[config.mk]
export PLATFORM = ihp-sg13g2
export DESIGN_NAME = pwm_gen_multi
export DESIGN_NICKNAME = d
export VERILOG_FILES = /design/src/rtl/pwm_gen_multi.sv
export SDC_FILE = /design/constraint.sdc
export NUM_CORES = 1
export LEC_CHECK = 0
export ABC_CLOCK_PERIOD_IN_PS = 3880
export BUFFER_PORTS_ARGS = -buffer_cell sg13g2_buf_2
export CELL_PAD_IN_SITES_DETAIL_PLACEMENT = 1
export CELL_PAD_IN_SITES_GLOBAL_PLACEMENT = 1
export CORE_ASPECT_RATIO = 1.4
export CORE_MARGIN = 20
export CORE_UTILIZATION = 55
export DETAILED_ROUTE_END_ITERATION = 10
export GPL_TIMING_DRIVEN = 0
export PLACE_DENSITY_LB_ADDON = 0.1
export REMOVE_ABC_BUFFERS = 1
export SLEW_MARGIN = 10
export SYNTH_ARGS = -nofsm -noshare
export SYNTH_HDL_FRONTEND = slang
export SYNTH_SLANG_ARGS = --single-unit
[constraint.sdc]
create_clock -name clk -period 3.88 [get_ports clk]
set_input_delay 0.194 -clock clk [delete_from_list [all_inputs] [get_ports clk]]
set_output_delay 0.194 -clock clk [all_outputs]
set_load 0.03 [all_outputs]
[src/rtl/pwm_gen_multi.sv]
`default_nettype none
// ============================================================================
// Module   : pwm_gen_multi
// Brief    : N-channel PWM, one shared counter, double-buffered period/duty.
//            Macro PWM_CENTER_ALIGN_EN selects an up/down (centre-aligned) counter.
// Revision : 1.0
// ============================================================================
module pwm_gen_multi #(
  parameter int CHANNELS = 8,
  parameter int CNT_W    = 8,
  parameter int CH_W     = 3
) (
  input  logic                clk,
  input  logic                rst_n,
  input  logic                enable,
  input  logic [CNT_W-1:0]    period,
  input  logic                wr_en,
  input  logic [CH_W-1:0]     wr_ch,
  input  logic [CNT_W-1:0]    wr_duty,
  output logic [CHANNELS-1:0] pwm,
  output logic                period_end
);

  logic [CNT_W-1:0]    cnt_q, cnt_d;
  logic [CNT_W-1:0]    period_act_q, period_act_d;
  logic [CNT_W-1:0]    duty_sh_q  [CHANNELS];
  logic [CNT_W-1:0]    duty_sh_d  [CHANNELS];
  logic [CNT_W-1:0]    duty_act_q [CHANNELS];
  logic [CNT_W-1:0]    duty_act_d [CHANNELS];
  logic [CHANNELS-1:0] pwm_q, pwm_d;
  logic                period_end_q, period_end_d;
  logic                boundary;
`ifdef PWM_CENTER_ALIGN_EN
  logic                dir_q, dir_d;   // 0 = counting up, 1 = counting down
  logic                en_q, en_d;
`endif

  always_comb begin
    cnt_d        = cnt_q;
    period_act_d = period_act_q;
    period_end_d = 1'b0;
    pwm_d        = '0;
    for (int i = 0; i < CHANNELS; i++) begin
      duty_sh_d[i]  = duty_sh_q[i];
      duty_act_d[i] = duty_act_q[i];
      // Out-of-range channel indices never match any i, so they are dropped.
      if (wr_en && (32'(wr_ch) == i)) duty_sh_d[i] = wr_duty;
      pwm_d[i] = enable && (cnt_q < duty_act_q[i]);
    end

`ifdef PWM_CENTER_ALIGN_EN
    dir_d    = dir_q;
    en_d     = enable;
    boundary = enable && (!en_q || (period_act_q == '0) || (dir_q && (cnt_q == '0)));
`else
    boundary = enable && (cnt_q >= period_act_q);
`endif

    // Shadow bypass: a write in the load cycle lands directly in duty_act.
    if (!enable || boundary) begin
      period_act_d = period;
      for (int i = 0; i < CHANNELS; i++) duty_act_d[i] = duty_sh_d[i];
    end

    if (!enable) begin
      cnt_d = '0;
`ifdef PWM_CENTER_ALIGN_EN
      dir_d = 1'b0;
`endif
    end else if (boundary) begin
      cnt_d        = '0;
      period_end_d = 1'b1;
`ifdef PWM_CENTER_ALIGN_EN
      dir_d        = 1'b0;
`endif
    end else begin
`ifdef PWM_CENTER_ALIGN_EN
      // Count holds one cycle at each turn, so every value 0..P-1 occurs twice
      // per period (2*P cycles) and pulses are symmetric about the valley.
      if (!dir_q) begin
        if (cnt_q >= period_act_q - 1'b1) dir_d = 1'b1;
        else                              cnt_d = cnt_q + 1'b1;
      end else begin
        cnt_d = cnt_q - 1'b1;
      end
`else
      cnt_d = cnt_q + 1'b1;
`endif
    end
  end

  always_ff @(posedge clk or negedge rst_n) begin
    if (!rst_n) begin
      cnt_q        <= '0;
      period_act_q <= '0;
      pwm_q        <= '0;
      period_end_q <= 1'b0;
      for (int i = 0; i < CHANNELS; i++) begin
        duty_sh_q[i]  <= '0;
        duty_act_q[i] <= '0;
      end
`ifdef PWM_CENTER_ALIGN_EN
      dir_q        <= 1'b0;
      en_q         <= 1'b0;
`endif
    end else begin
      cnt_q        <= cnt_d;
      period_act_q <= period_act_d;
      pwm_q        <= pwm_d;
      period_end_q <= period_end_d;
      for (int i = 0; i < CHANNELS; i++) begin
        duty_sh_q[i]  <= duty_sh_d[i];
        duty_act_q[i] <= duty_act_d[i];
      end
`ifdef PWM_CENTER_ALIGN_EN
      dir_q        <= dir_d;
      en_q         <= en_d;
`endif
    end
  end

  assign pwm        = pwm_q;
  assign period_end = period_end_q;

endmodule
`default_nettype wire

### After elaboration in Yosys (flattened, before gate mapping)

Index checks and enable logic that the tools add are counted.

| storage, ports and cells | value |
|---|---|
| logic and storage cells | 69 |
| register bits | 153 |

| operators by class | value |
|---|---|
| equality and inequality tests | 7 |
| $add $sub $neg | 1 |
| $lt $le $gt $ge | 9 |
| mux-type cells | 12 |
| reductions and logical operators | 20 |

Operators by type and width:

| kind | count |
|---|---|
| $mux 8 | 10 |
| $lt 8x8->1 | 8 |
| $logic_and 1x1->1 | 17 |
| $eq 3x3->1 const B | 4 |
| $add 8x1->8 const B | 1 |
| $ge 8x8->1 | 1 |
| $eq 3x2->1 const B | 2 |
| $eq 3x1->1 const B | 1 |
| $logic_not 3->1 | 1 |
| $mux 1 | 2 |
| $logic_not 1->1 | 1 |
| $logic_or 1x1->1 | 1 |

### Depth between registers and ports, before layout

Gate-level depths: netlist (run 1).

| depth | value |
|---|---|
| depth after elaboration | 4 |
| depth in mapped cells | 10 |
| mapped depth without buffers | 6 |

### Least setup slack after synthesis (run 1)

No wires, ideal clock.

| timing path | value |
|---|---|
| path kind | register to register |
| start | register cnt_q[1] |
| end | register duty_act_q[3] (netlist bit) |
| arrival | 1,119 ps |
| period minus slack after synthesis | 1,240 ps |
| path slack | 2,640 ps |
| stages on the path, launching flop included | 11 |
| data required time | 3,758 ps |
| setup time | 122 ps |
| buffers on the path | 4 |
| cell sequence | dfrbpq_1 -> buf_4 -> inv_2 -> a221oi_1 -> a221oi_1 -> or2_1 -> nand3_1 -> buf_4 -> buf_16 -> buf_8 -> mux2_1 |

| on the way | value |
|---|---|
| word-level cells in the longest chain between the ends | 3 |

Ends and longest elaborated chain:

| element | RTL line | RTL |
|---|---|---|
| start, declared | 24 | `logic [CNT_W-1:0] cnt_q, cnt_d;` |
| start signal, assigned | 107 | `cnt_q <= cnt_d;` |
| $ge 8x8->1 | 56 | `boundary = enable && (cnt_q >= period_act_q);` |
| $logic_and 1x1->1 | 56 |  |
| $logic_or 1x1->1 | 60 | `if (!enable \|\| boundary) begin` |
| end signal, assigned by index | 113 | `duty_act_q[i] <= duty_act_d[i];` |
| end, declared | 28 | `logic [CNT_W-1:0] duty_act_q [CHANNELS];` |

Every way passes these cells.
A chain may end at the register's enable or synchronous reset.

### Final worst setup path (run 1)

| timing path | value |
|---|---|
| start | register cnt_q[5] |
| end | register period_act_q[6] |

| on the way | value |
|---|---|
| word-level cells in the longest chain between the ends | 3 |

Ends and longest elaborated chain:

| element | RTL line | RTL |
|---|---|---|
| $ge 8x8->1 | 56 |  |
| $logic_and 1x1->1 | 56 |  |
| $logic_or 1x1->1 | 60 |  |
| end signal, assigned | 108 | `period_act_q <= period_act_d;` |
| end, declared | 25 | `logic [CNT_W-1:0] period_act_q, period_act_d;` |

Every way passes these cells.

==> results by group, run 1 <==
Status
  • Status: finished, violations left
  • Failing checks: max-fanout violations

Min path
  • HP Class: primary input to flop
  • WHS Endpoint: period_act_q[5]
  • Hold depth: 2
  • Worst hold start: period[5]

Floorplanning
  • I/O pin count: 32
  • Initial Util: 57.2%
  • Chip Width: between 150 and 200 um
  • Site Rows: 46
  • Well-Tap Cells: 0
  • Die height: about 220 um
  • Die area: between 0.03 and 0.04 mm^2
  • CORE AREA: ~0.022 mm^2

Timing
  • Final Hold Fails: 0
  • RSZ-0062 raised after global routing: false
  • Final critical-path share of the clock period: between 60% and 70%
  • Fmax: ~400 MHz
  • Slew HR: ~60%
  • Final Max Tran Viols: 0
  • Total negative slack: 0 ns
  • Tmin final: roughly 2.4 ns
  • Setup skew after layout: approximately 0.0047 ns
  • Final setup violating endpoints: 0
  • Least-Margin Pin Slew: about 1.0 ns
  • Max-fanout violation count: 1

Cells and area
  • ANT cells: 0
  • Final nets: 700
  • Most common cell after layout, fill and taps aside: dfrbpq_1
  • Area grow syn2layout: 13.8%
  • Layout cell share with drive strength beyond 1: between 10% and 20%
  • Finished Layout Cells: 682
  • Most frequent cells in the layout: 153 x dfrbpq_1, 136 x mux2_1, 56 x buf_1

Drt
  • Max layer used: Metal4
  • Vias: approximately 4700
  • Metal4 wire length: 503 um
  • DRT iter0 DRCs: 244
  • Metal2 wire length: between 10 and 15 mm
  • WL Metal3: just over 10 mm
  • Routed WL: 24.2 mm
  • Wire per inst: 35.5 um
  • Antenna viol nets, final: 0
  • DR vias/cell: 6.91
  • DR pass1 iterations: 4
  • # DRC: 0

Critical path
  • CP delay by family, top: buffers and inverters
  • R2R Path End: period_act_q[6]
  • Slowest cell delay on critical path: around 0.3 ns
  • Crit end category: flop
  • CP Launch Point: cnt_q[5]
  • Crit path cell chain: buf_1, inv_1, buf_1, a22oi_1, nand3_1, or2_1, nand3_1, buf_1, buf_1, buf_1, mux2_1
  • FF-to-FF Start: cnt_q[5]
  • CP Data Required Time: between 4 and 5 ns
  • CP bufs+invs: 6
  • Slowest cell on the critical path: buf_1
  • Cell seen most often among critical-path stages: buf_1
  • Worst-path fanout max: 8
  • Critical Path Source Type: flop
  • Worst R2R Path Depth: 11
  • Critical path type: flop to flop
  • R2R setup slack: 1.45 ns
  • Critical Path AT: between 2 and 3 ns

CTS
  • Htree depth: 5
  • Clock Root Buffer: buf_8
  • Worst-path clk slew: ~0.03 ns
  • TritonCTS clock tree: done
  • Total CTS buffers: a little under 50
  • Clk Latency, worst-skew pair: roughly 0.37 ns
  • Clk buf depth: 3
  • Clk sink count: roughly 150
  • Post-CTS setup buffers: 0

Place
  • # port buffers: 31
  • Dpl cells: between 600 and 700
  • Placed wire-length estimate: between 15 and 20 mm
  • Placer Congestion: approximately 0.49

Logic synthesis
  • Sequential share of the synthesized area: between 50% and 60%
  • Post-synthesis cell area: ~0.013 mm^2
  • Synth warnings: 1
  • Post-Synthesis Cells: 579
  • Synth cell types: 30
  • Synth Register Bits: approximately 150
  • Synthesized area per cell: approximately 22 um^2

Power
  • VDD IR max: approximately 0.0028 V
  • Pwr/cell area: about 340 mW/mm^2
  • Leak pwr: 535 nW

GRT
  • Largest net degree at the start of global routing: 17
  • Initial antenna violation count: 0
  • Vias in the first global route: approximately 5200
  • Tot GR Track Use: under 10%
  • First-pass GRT wire length: 37.8 mm
  • GR Overflow Total: 0

Job
  • Maxcap violations: 0
-- per-stage QoR --
stage | worst slack (ns) | cell area [um^2] | power (mW) | utilization (%) | hold WS [ns]
global route | 1.28 | 14500 | 5.10 | 65.1 | 0.000260
detailed placement | 1.51 | 12900 | 3.18 | 58.1 | 0.312
floorplan | 0.254 | 12300 | 3.03 | - | 0.281
CTS | 1.47 | 14500 | 4.95 | 65.1 | 0.00183
finish | 1.45 | 14500 | 4.94 | 65.1 | 0.0190
global placement | -1.36 | 12500 | 3.18 | 56.3 | 0.306
-- worst reg2reg max path: stages, from the launching register on --
cell and delay, ns:
dfrbpq_1 0.24, buf_1 0.21, inv_1 0.16, buf_1 0.24, a22oi_1 0.18, nand3_1 0.11, or2_1 0.11, nand3_1 0.06
buf_1 0.17, buf_1 0.28, buf_1 0.30, mux2_1 0.23
-- how the worst max path moves through the flow --
stage                           end  depth (start not counted)
global route        period_act_q[6]                         11
global placement     duty_act_q[61]                          6
finish              period_act_q[6]                         11
floorplan             duty_act_q[0]                          6
CTS                 period_act_q[6]                         11
detailed placement  period_act_q[6]                         11
-- metal layers --
metal	vias to the layer above	GRT usage (%)
Metal3	73	13.5
Metal2	2276	24.3
Metal4	0	0.246
Metal1	2364	-
Metal5	-	0
-- logic make-up (layout without fill, tap and decap cells) --
group | after synthesis | after routing | share of synthesized area (%)
flip-flops | 153 | 153 | 58.8
XOR/XNOR | 7 | 7 | 0.798
AO/OA/AOI/OAI | 76 | 76 | 6.55
multiplexers | 136 | 136 | 19.4
buffers and inverters | 77 | 180 | 5.40
AND/OR/NAND/NOR | 130 | 130 | 9.04
-- layout make-up --
type | count | area, um^2
Inverter | 36 | 205
Multi-Input combinational cell | 349 | 4560
Timing Repair Buffer | 88 | 704
Fill cell | 1231 | 7780
Clock buffer | 49 | 1500
Clock inverter | 7 | 38.1
Sequential cell | 153 | 7500
-- synthesized netlist by cell type (all sizes together) --
cell,instances,area (um^2)
and3,7,88.9
nor2b,19,176
o21ai,21,191
nor2,28,203
a21oi,12,109
nand3b,1,12.7
dfrbpq,153,7500
nand4,8,87.1
and2,7,63.5
or2,7,63.5
nand3,8,72.6
xor2,2,29.0
a21o,3,38.1
xnor2,5,72.6
nand2,14,102
a22oi,23,250
inv,36,205
nand2b,20,181
buf,41,483
mux2,136,2470
nor4,1,10.9
nor3,10,90.7
a221oi,17,247
-- state kept, by name, indices dropped and copies added, names as in the netlist --
name	cells
duty_sh_q	64
duty_act_q	64
cnt_q	8
period_act_q	8
pwm	8
period_end	1
-- where the power goes --
group,internal (mW),total (mW),switching [mW]
sequential,2.56,2.69,0.126
combinational,0.260,0.488,0.229
clock,1.23,1.76,0.537
-- what timing repair did --
action | in CTS | in global routing
gates resized for setup | 0 | 0
setup endpoints to repair | 0 | 0
hold endpoints to repair | 1 | 0
hold buffers | 1 | 0
No activity file was read; power rests on OpenSTA's default activity.
==> run 2, diff against run 1 <==
--- a/config.mk
+++ b/config.mk
@@ -5,13 +5,14 @@
 export SDC_FILE = /design/constraint.sdc
 export NUM_CORES = 1
 export LEC_CHECK = 0
-export ABC_CLOCK_PERIOD_IN_PS = 3880
+export ABC_AREA = 1
+export ABC_CLOCK_PERIOD_IN_PS = 2550
 export BUFFER_PORTS_ARGS = -buffer_cell sg13g2_buf_2
 export CELL_PAD_IN_SITES_DETAIL_PLACEMENT = 1
 export CELL_PAD_IN_SITES_GLOBAL_PLACEMENT = 1
 export CORE_ASPECT_RATIO = 1.4
 export CORE_MARGIN = 20
-export CORE_UTILIZATION = 55
+export CORE_UTILIZATION = 50
 export DETAILED_ROUTE_END_ITERATION = 10
 export GPL_TIMING_DRIVEN = 0
 export PLACE_DENSITY_LB_ADDON = 0.1
==> constraint.sdc (replaced) <==
create_clock -name clk -period 2.55 [get_ports clk]
set_input_delay 0.1275 -clock clk [delete_from_list [all_inputs] [get_ports clk]]
set_output_delay 0.1275 -clock clk [all_outputs]
set_load 0.03 [all_outputs]
==> run 2 against run 1 <==
Net effect: the flow still finishes with violations (max-fanout violations); cell count up 34%; clock power is 54% higher; die area rose by 15%; sequential cell count unchanged.
==> results by group, run 2 <==
Drt
  • Antenna viol nets, final: 0 (unchanged)
  • Metal4 wire length: 679 um (was 503 um)
  • Vias: 6044 (was 4713)
  • DR pass1 iterations: 4 (unchanged)
  • Routed WL: 29.2 mm (was 24.2 mm)
  • Metal2 wire length: 16.6 mm (was 13.5 mm)
  • WL Metal3: 11.9 mm (was 10.3 mm)
  • DR vias/cell: 6.59 (was 6.91)
  • Wire per inst: 31.8 um (was 35.5 um)
  • DRT iter0 DRCs: 336 (was 244)
  • # DRC: 0 (unchanged)

CTS
  • Clk sink count: 153 (unchanged)
  • Clk Latency, worst-skew pair: 0.38 ns (was 0.37 ns)
  • Htree depth: 5 (unchanged)
  • Clock Root Buffer: buf_8 (unchanged)
  • Clk buf depth: 3 (unchanged)
  • TritonCTS clock tree: done (unchanged)
  • Total CTS buffers: 49 (unchanged)
  • Worst-path clk slew: 0.03 ns (about the same)

Timing
  • Final Hold Fails: 0 (unchanged)
  • Fmax: 436 MHz (was 411 MHz)
  • Least-Margin Pin Slew: 0.256 ns (was 1.01 ns)
  • Max-fanout violation count: 1 (unchanged)
  • RSZ-0062 raised after global routing: false (unchanged)
  • Tmin final: 2.29 ns (was 2.43 ns)
  • Final setup violating endpoints: 0 (unchanged)
  • Final critical-path share of the clock period: 89.8% (was 62.7%)
  • Slew HR: 89.8% (was 59.6%)
  • Worst hold margin: 0.114 ns (was 0.0190 ns)
  • Final Max Tran Viols: 0 (unchanged)
  • Setup skew after layout: 0.0133 ns (was 0.00472 ns)

Logic synthesis
  • Ranking of synthesized cells by area: dfrbpq_1 54%, nand2_2 12%, nand4_1 5.7% (was dfrbpq_1 59%, mux2_1 19%, a22oi_1 2.0%)
  • Synthesized area per cell: 17.9 um^2 (was 22.0 um^2)
  • Post-synthesis cell area: 0.0138 mm^2 (was 0.0127 mm^2)
  • Synth Register Bits: 153 (unchanged)
  • Post-Synthesis Cells: 771 (was 579)
  • Most frequent cells after synthesis: 153 x dfrbpq_1, 151 x nand2_2, 72 x nand4_1, 72 x o21ai_1, 59 x nand2_1 (was 153 x dfrbpq_1, 136 x mux2_1, 33 x inv_1)
  • Synth Flop Type: dfrbpq_1 (unchanged)
  • Most frequent cell after synthesis: dfrbpq_1 (unchanged)
  • Synth cell types: 24 (was 30)
  • Sequential share of the synthesized area: 54.2% (was 58.8%)
  • Synth top area share: 54.2% (was 58.8%)
  • Yosys top cell by area: dfrbpq_1 (unchanged)
  • Synth warnings: 1 (unchanged)

GRT
  • Initial antenna violation count: 0 (unchanged)
  • First-pass GRT wire length: 46.1 mm (was 37.8 mm)
  • Tot GR Track Use: 9.54% (was 9.17%)
  • GR Overflow Total: 0 (unchanged)
  • Vias in the first global route: 6428 (was 5155)
  • Largest net degree at the start of global routing: 17 (unchanged)

Place
  • # port buffers: 31 (unchanged)
  • Dpl cells: 852 (was 625)
  • Placer Congestion: 0.495 (was 0.493)
  • Placed wire-length estimate: 21.4 mm (was 17.3 mm)

Cells and area
  • Most common cell after layout, fill and taps aside: dfrbpq_1 (unchanged)
  • Final nets: 935 (was 700)
  • Finished Layout Cells: 917 (was 682)
  • ANT cells: 0 (unchanged)
  • Area grow syn2layout: 13.0% (was 13.8%)
  • Most frequent cells in the layout: 153 x dfrbpq_1, 151 x nand2_2, 99 x buf_1 (was 153 x dfrbpq_1, 136 x mux2_1, 56 x buf_1)
  • Largest regs: duty_act_q: 64 flops, duty_sh_q: 64 flops (unchanged)
  • Layout cell share with drive strength beyond 1: 28.6% (was 12.3%)

Critical path
  • R2R Path End: cnt_q[1] (was period_act_q[6])
  • CP Data Required Time: 2.79 ns (was 4.12 ns)
  • Critical path type: flop to flop (unchanged)
  • FF-to-FF Start: cnt_q[4] (was cnt_q[5])
  • Critical Path AT: 2.53 ns (was 2.68 ns)
  • Worst-path fanout max: 8 (unchanged)
  • Worst R2R Path Depth: 16 (was 11)
  • Critical Path Source Type: flop (unchanged)
  • Crit end category: flop (unchanged)
  • R2R setup slack: 0.26 ns (was 1.45 ns)

Floorplanning
  • Initial Util: 51.2% (was 57.2%)
  • Well-Tap Cells: 0 (unchanged)
  • Site Rows: 51 (was 46)
  • Die height: 237 um (was 220 um)
  • Chip Width: 181 um (was 169 um)
  • I/O pin count: 32 (unchanged)
  • Die area: 0.0427 mm^2 (was 0.0371 mm^2)
  • CORE AREA: 0.0270 mm^2 (was 0.0223 mm^2)

Min path
  • Worst hold start: wr_duty[1] (was period[5])
  • WHS Endpoint: duty_sh_q[1] (was period_act_q[5])
  • Hold depth: 3 (was 2)
  • HP Class: primary input to flop (unchanged)

Power
  • VDD IR max: 0.00788 V (was 0.00276 V)
  • Pwr/cell area: 472 mW/mm^2 (was 341 mW/mm^2)
  • Leak pwr: 736 nW (was 535 nW)

Status
  • Status: finished, violations left (unchanged)
  • Failing checks: max-fanout violations (unchanged)

Job
  • Maxcap violations: 0 (unchanged)
## run 2: worst max-delay path by stage
stage                               start        endpoint  cells past startpoint
final                            cnt_q[4]        cnt_q[1]                     16
after global routing             cnt_q[4]        cnt_q[4]                     16
after CTS                        cnt_q[5]  duty_act_q[27]                     16
after detailed placement         cnt_q[4]   duty_act_q[1]                     17
after global placement    period_act_q[7]        cnt_q[6]                      3
after floorplan           period_act_q[7]        cnt_q[1]                      3
## run 2: cell type report
type,count,area [um^2]
inverters,45,259
clock buffers,49,1500
clock inverters,7,38.1
fillers,1720,11400
repair buffers,149,1240
flip-flops and latches,153,7500
multi-input cells,514,5090
## run 2: power breakdown
group,internal (mW),total [mW],switching (mW)
sequential,3.77,3.91,0.148
combinational,0.293,0.742,0.449
clock,1.87,2.71,0.845
## run 2: worst max-delay path, cell delays in order (launching register included)
cell,delay [ns]
dfrbpq_1,0.23
inv_8,0.04
buf_1,0.20
o21ai_1,0.11
nor2_2,0.07
nand2_2,0.06
nand2_2,0.04
nand2_2,0.05
nand2_2,0.03
buf_1,0.19
buf_1,0.21
buf_2,0.18
nand3_1,0.13
buf_1,0.18
buf_1,0.16
buf_2,0.18
nor3_2,0.09
## run 2: cell families after synthesis
family	count (synthesis)	synth area share, %
xor+xnor	2	0.210
flops	153	54.2
simple gates	357	25.7
buf+inv	104	8.98
compound gates	155	10.9
## run 2: repair_timing
item | 4_1_cts | 5_1_grt
cloned | 0 | 0
setup endpoints to repair | 29 | 62
setup buffers | 1 | 0
resized for setup | 2 | 10
pin swaps | 1 | 0
hold buffers | 8 | 0
hold endpoints to repair | 8 | 0
## run 2: per-stage QoR
step | setup TNS [ns] | area (um^2) | power, mW | worst slack [ns] | util, %
3_3_place_gp | -303.32 | 13100 | 4.64 | -4.02 | 48.6
6_report | 0 | 15600 | 7.37 | 0.259 | 57.8
4_1_cts | 0 | 15600 | 7.37 | 0.0763 | 57.7
5_1_grt | 0 | 15600 | 7.61 | 0.0499 | 57.8
2_1_floorplan | -135.46 | 12800 | 4.41 | -1.84 | -
3_5_place_dp | -3.35 | 13900 | 4.66 | -0.221 | 51.5
## run 2: routing by layer
metal	GRT usage [%]	share of wire, %
Metal5	0	0
Metal2	26.5	57
Metal4	0	2.3
Metal3	13.4	41
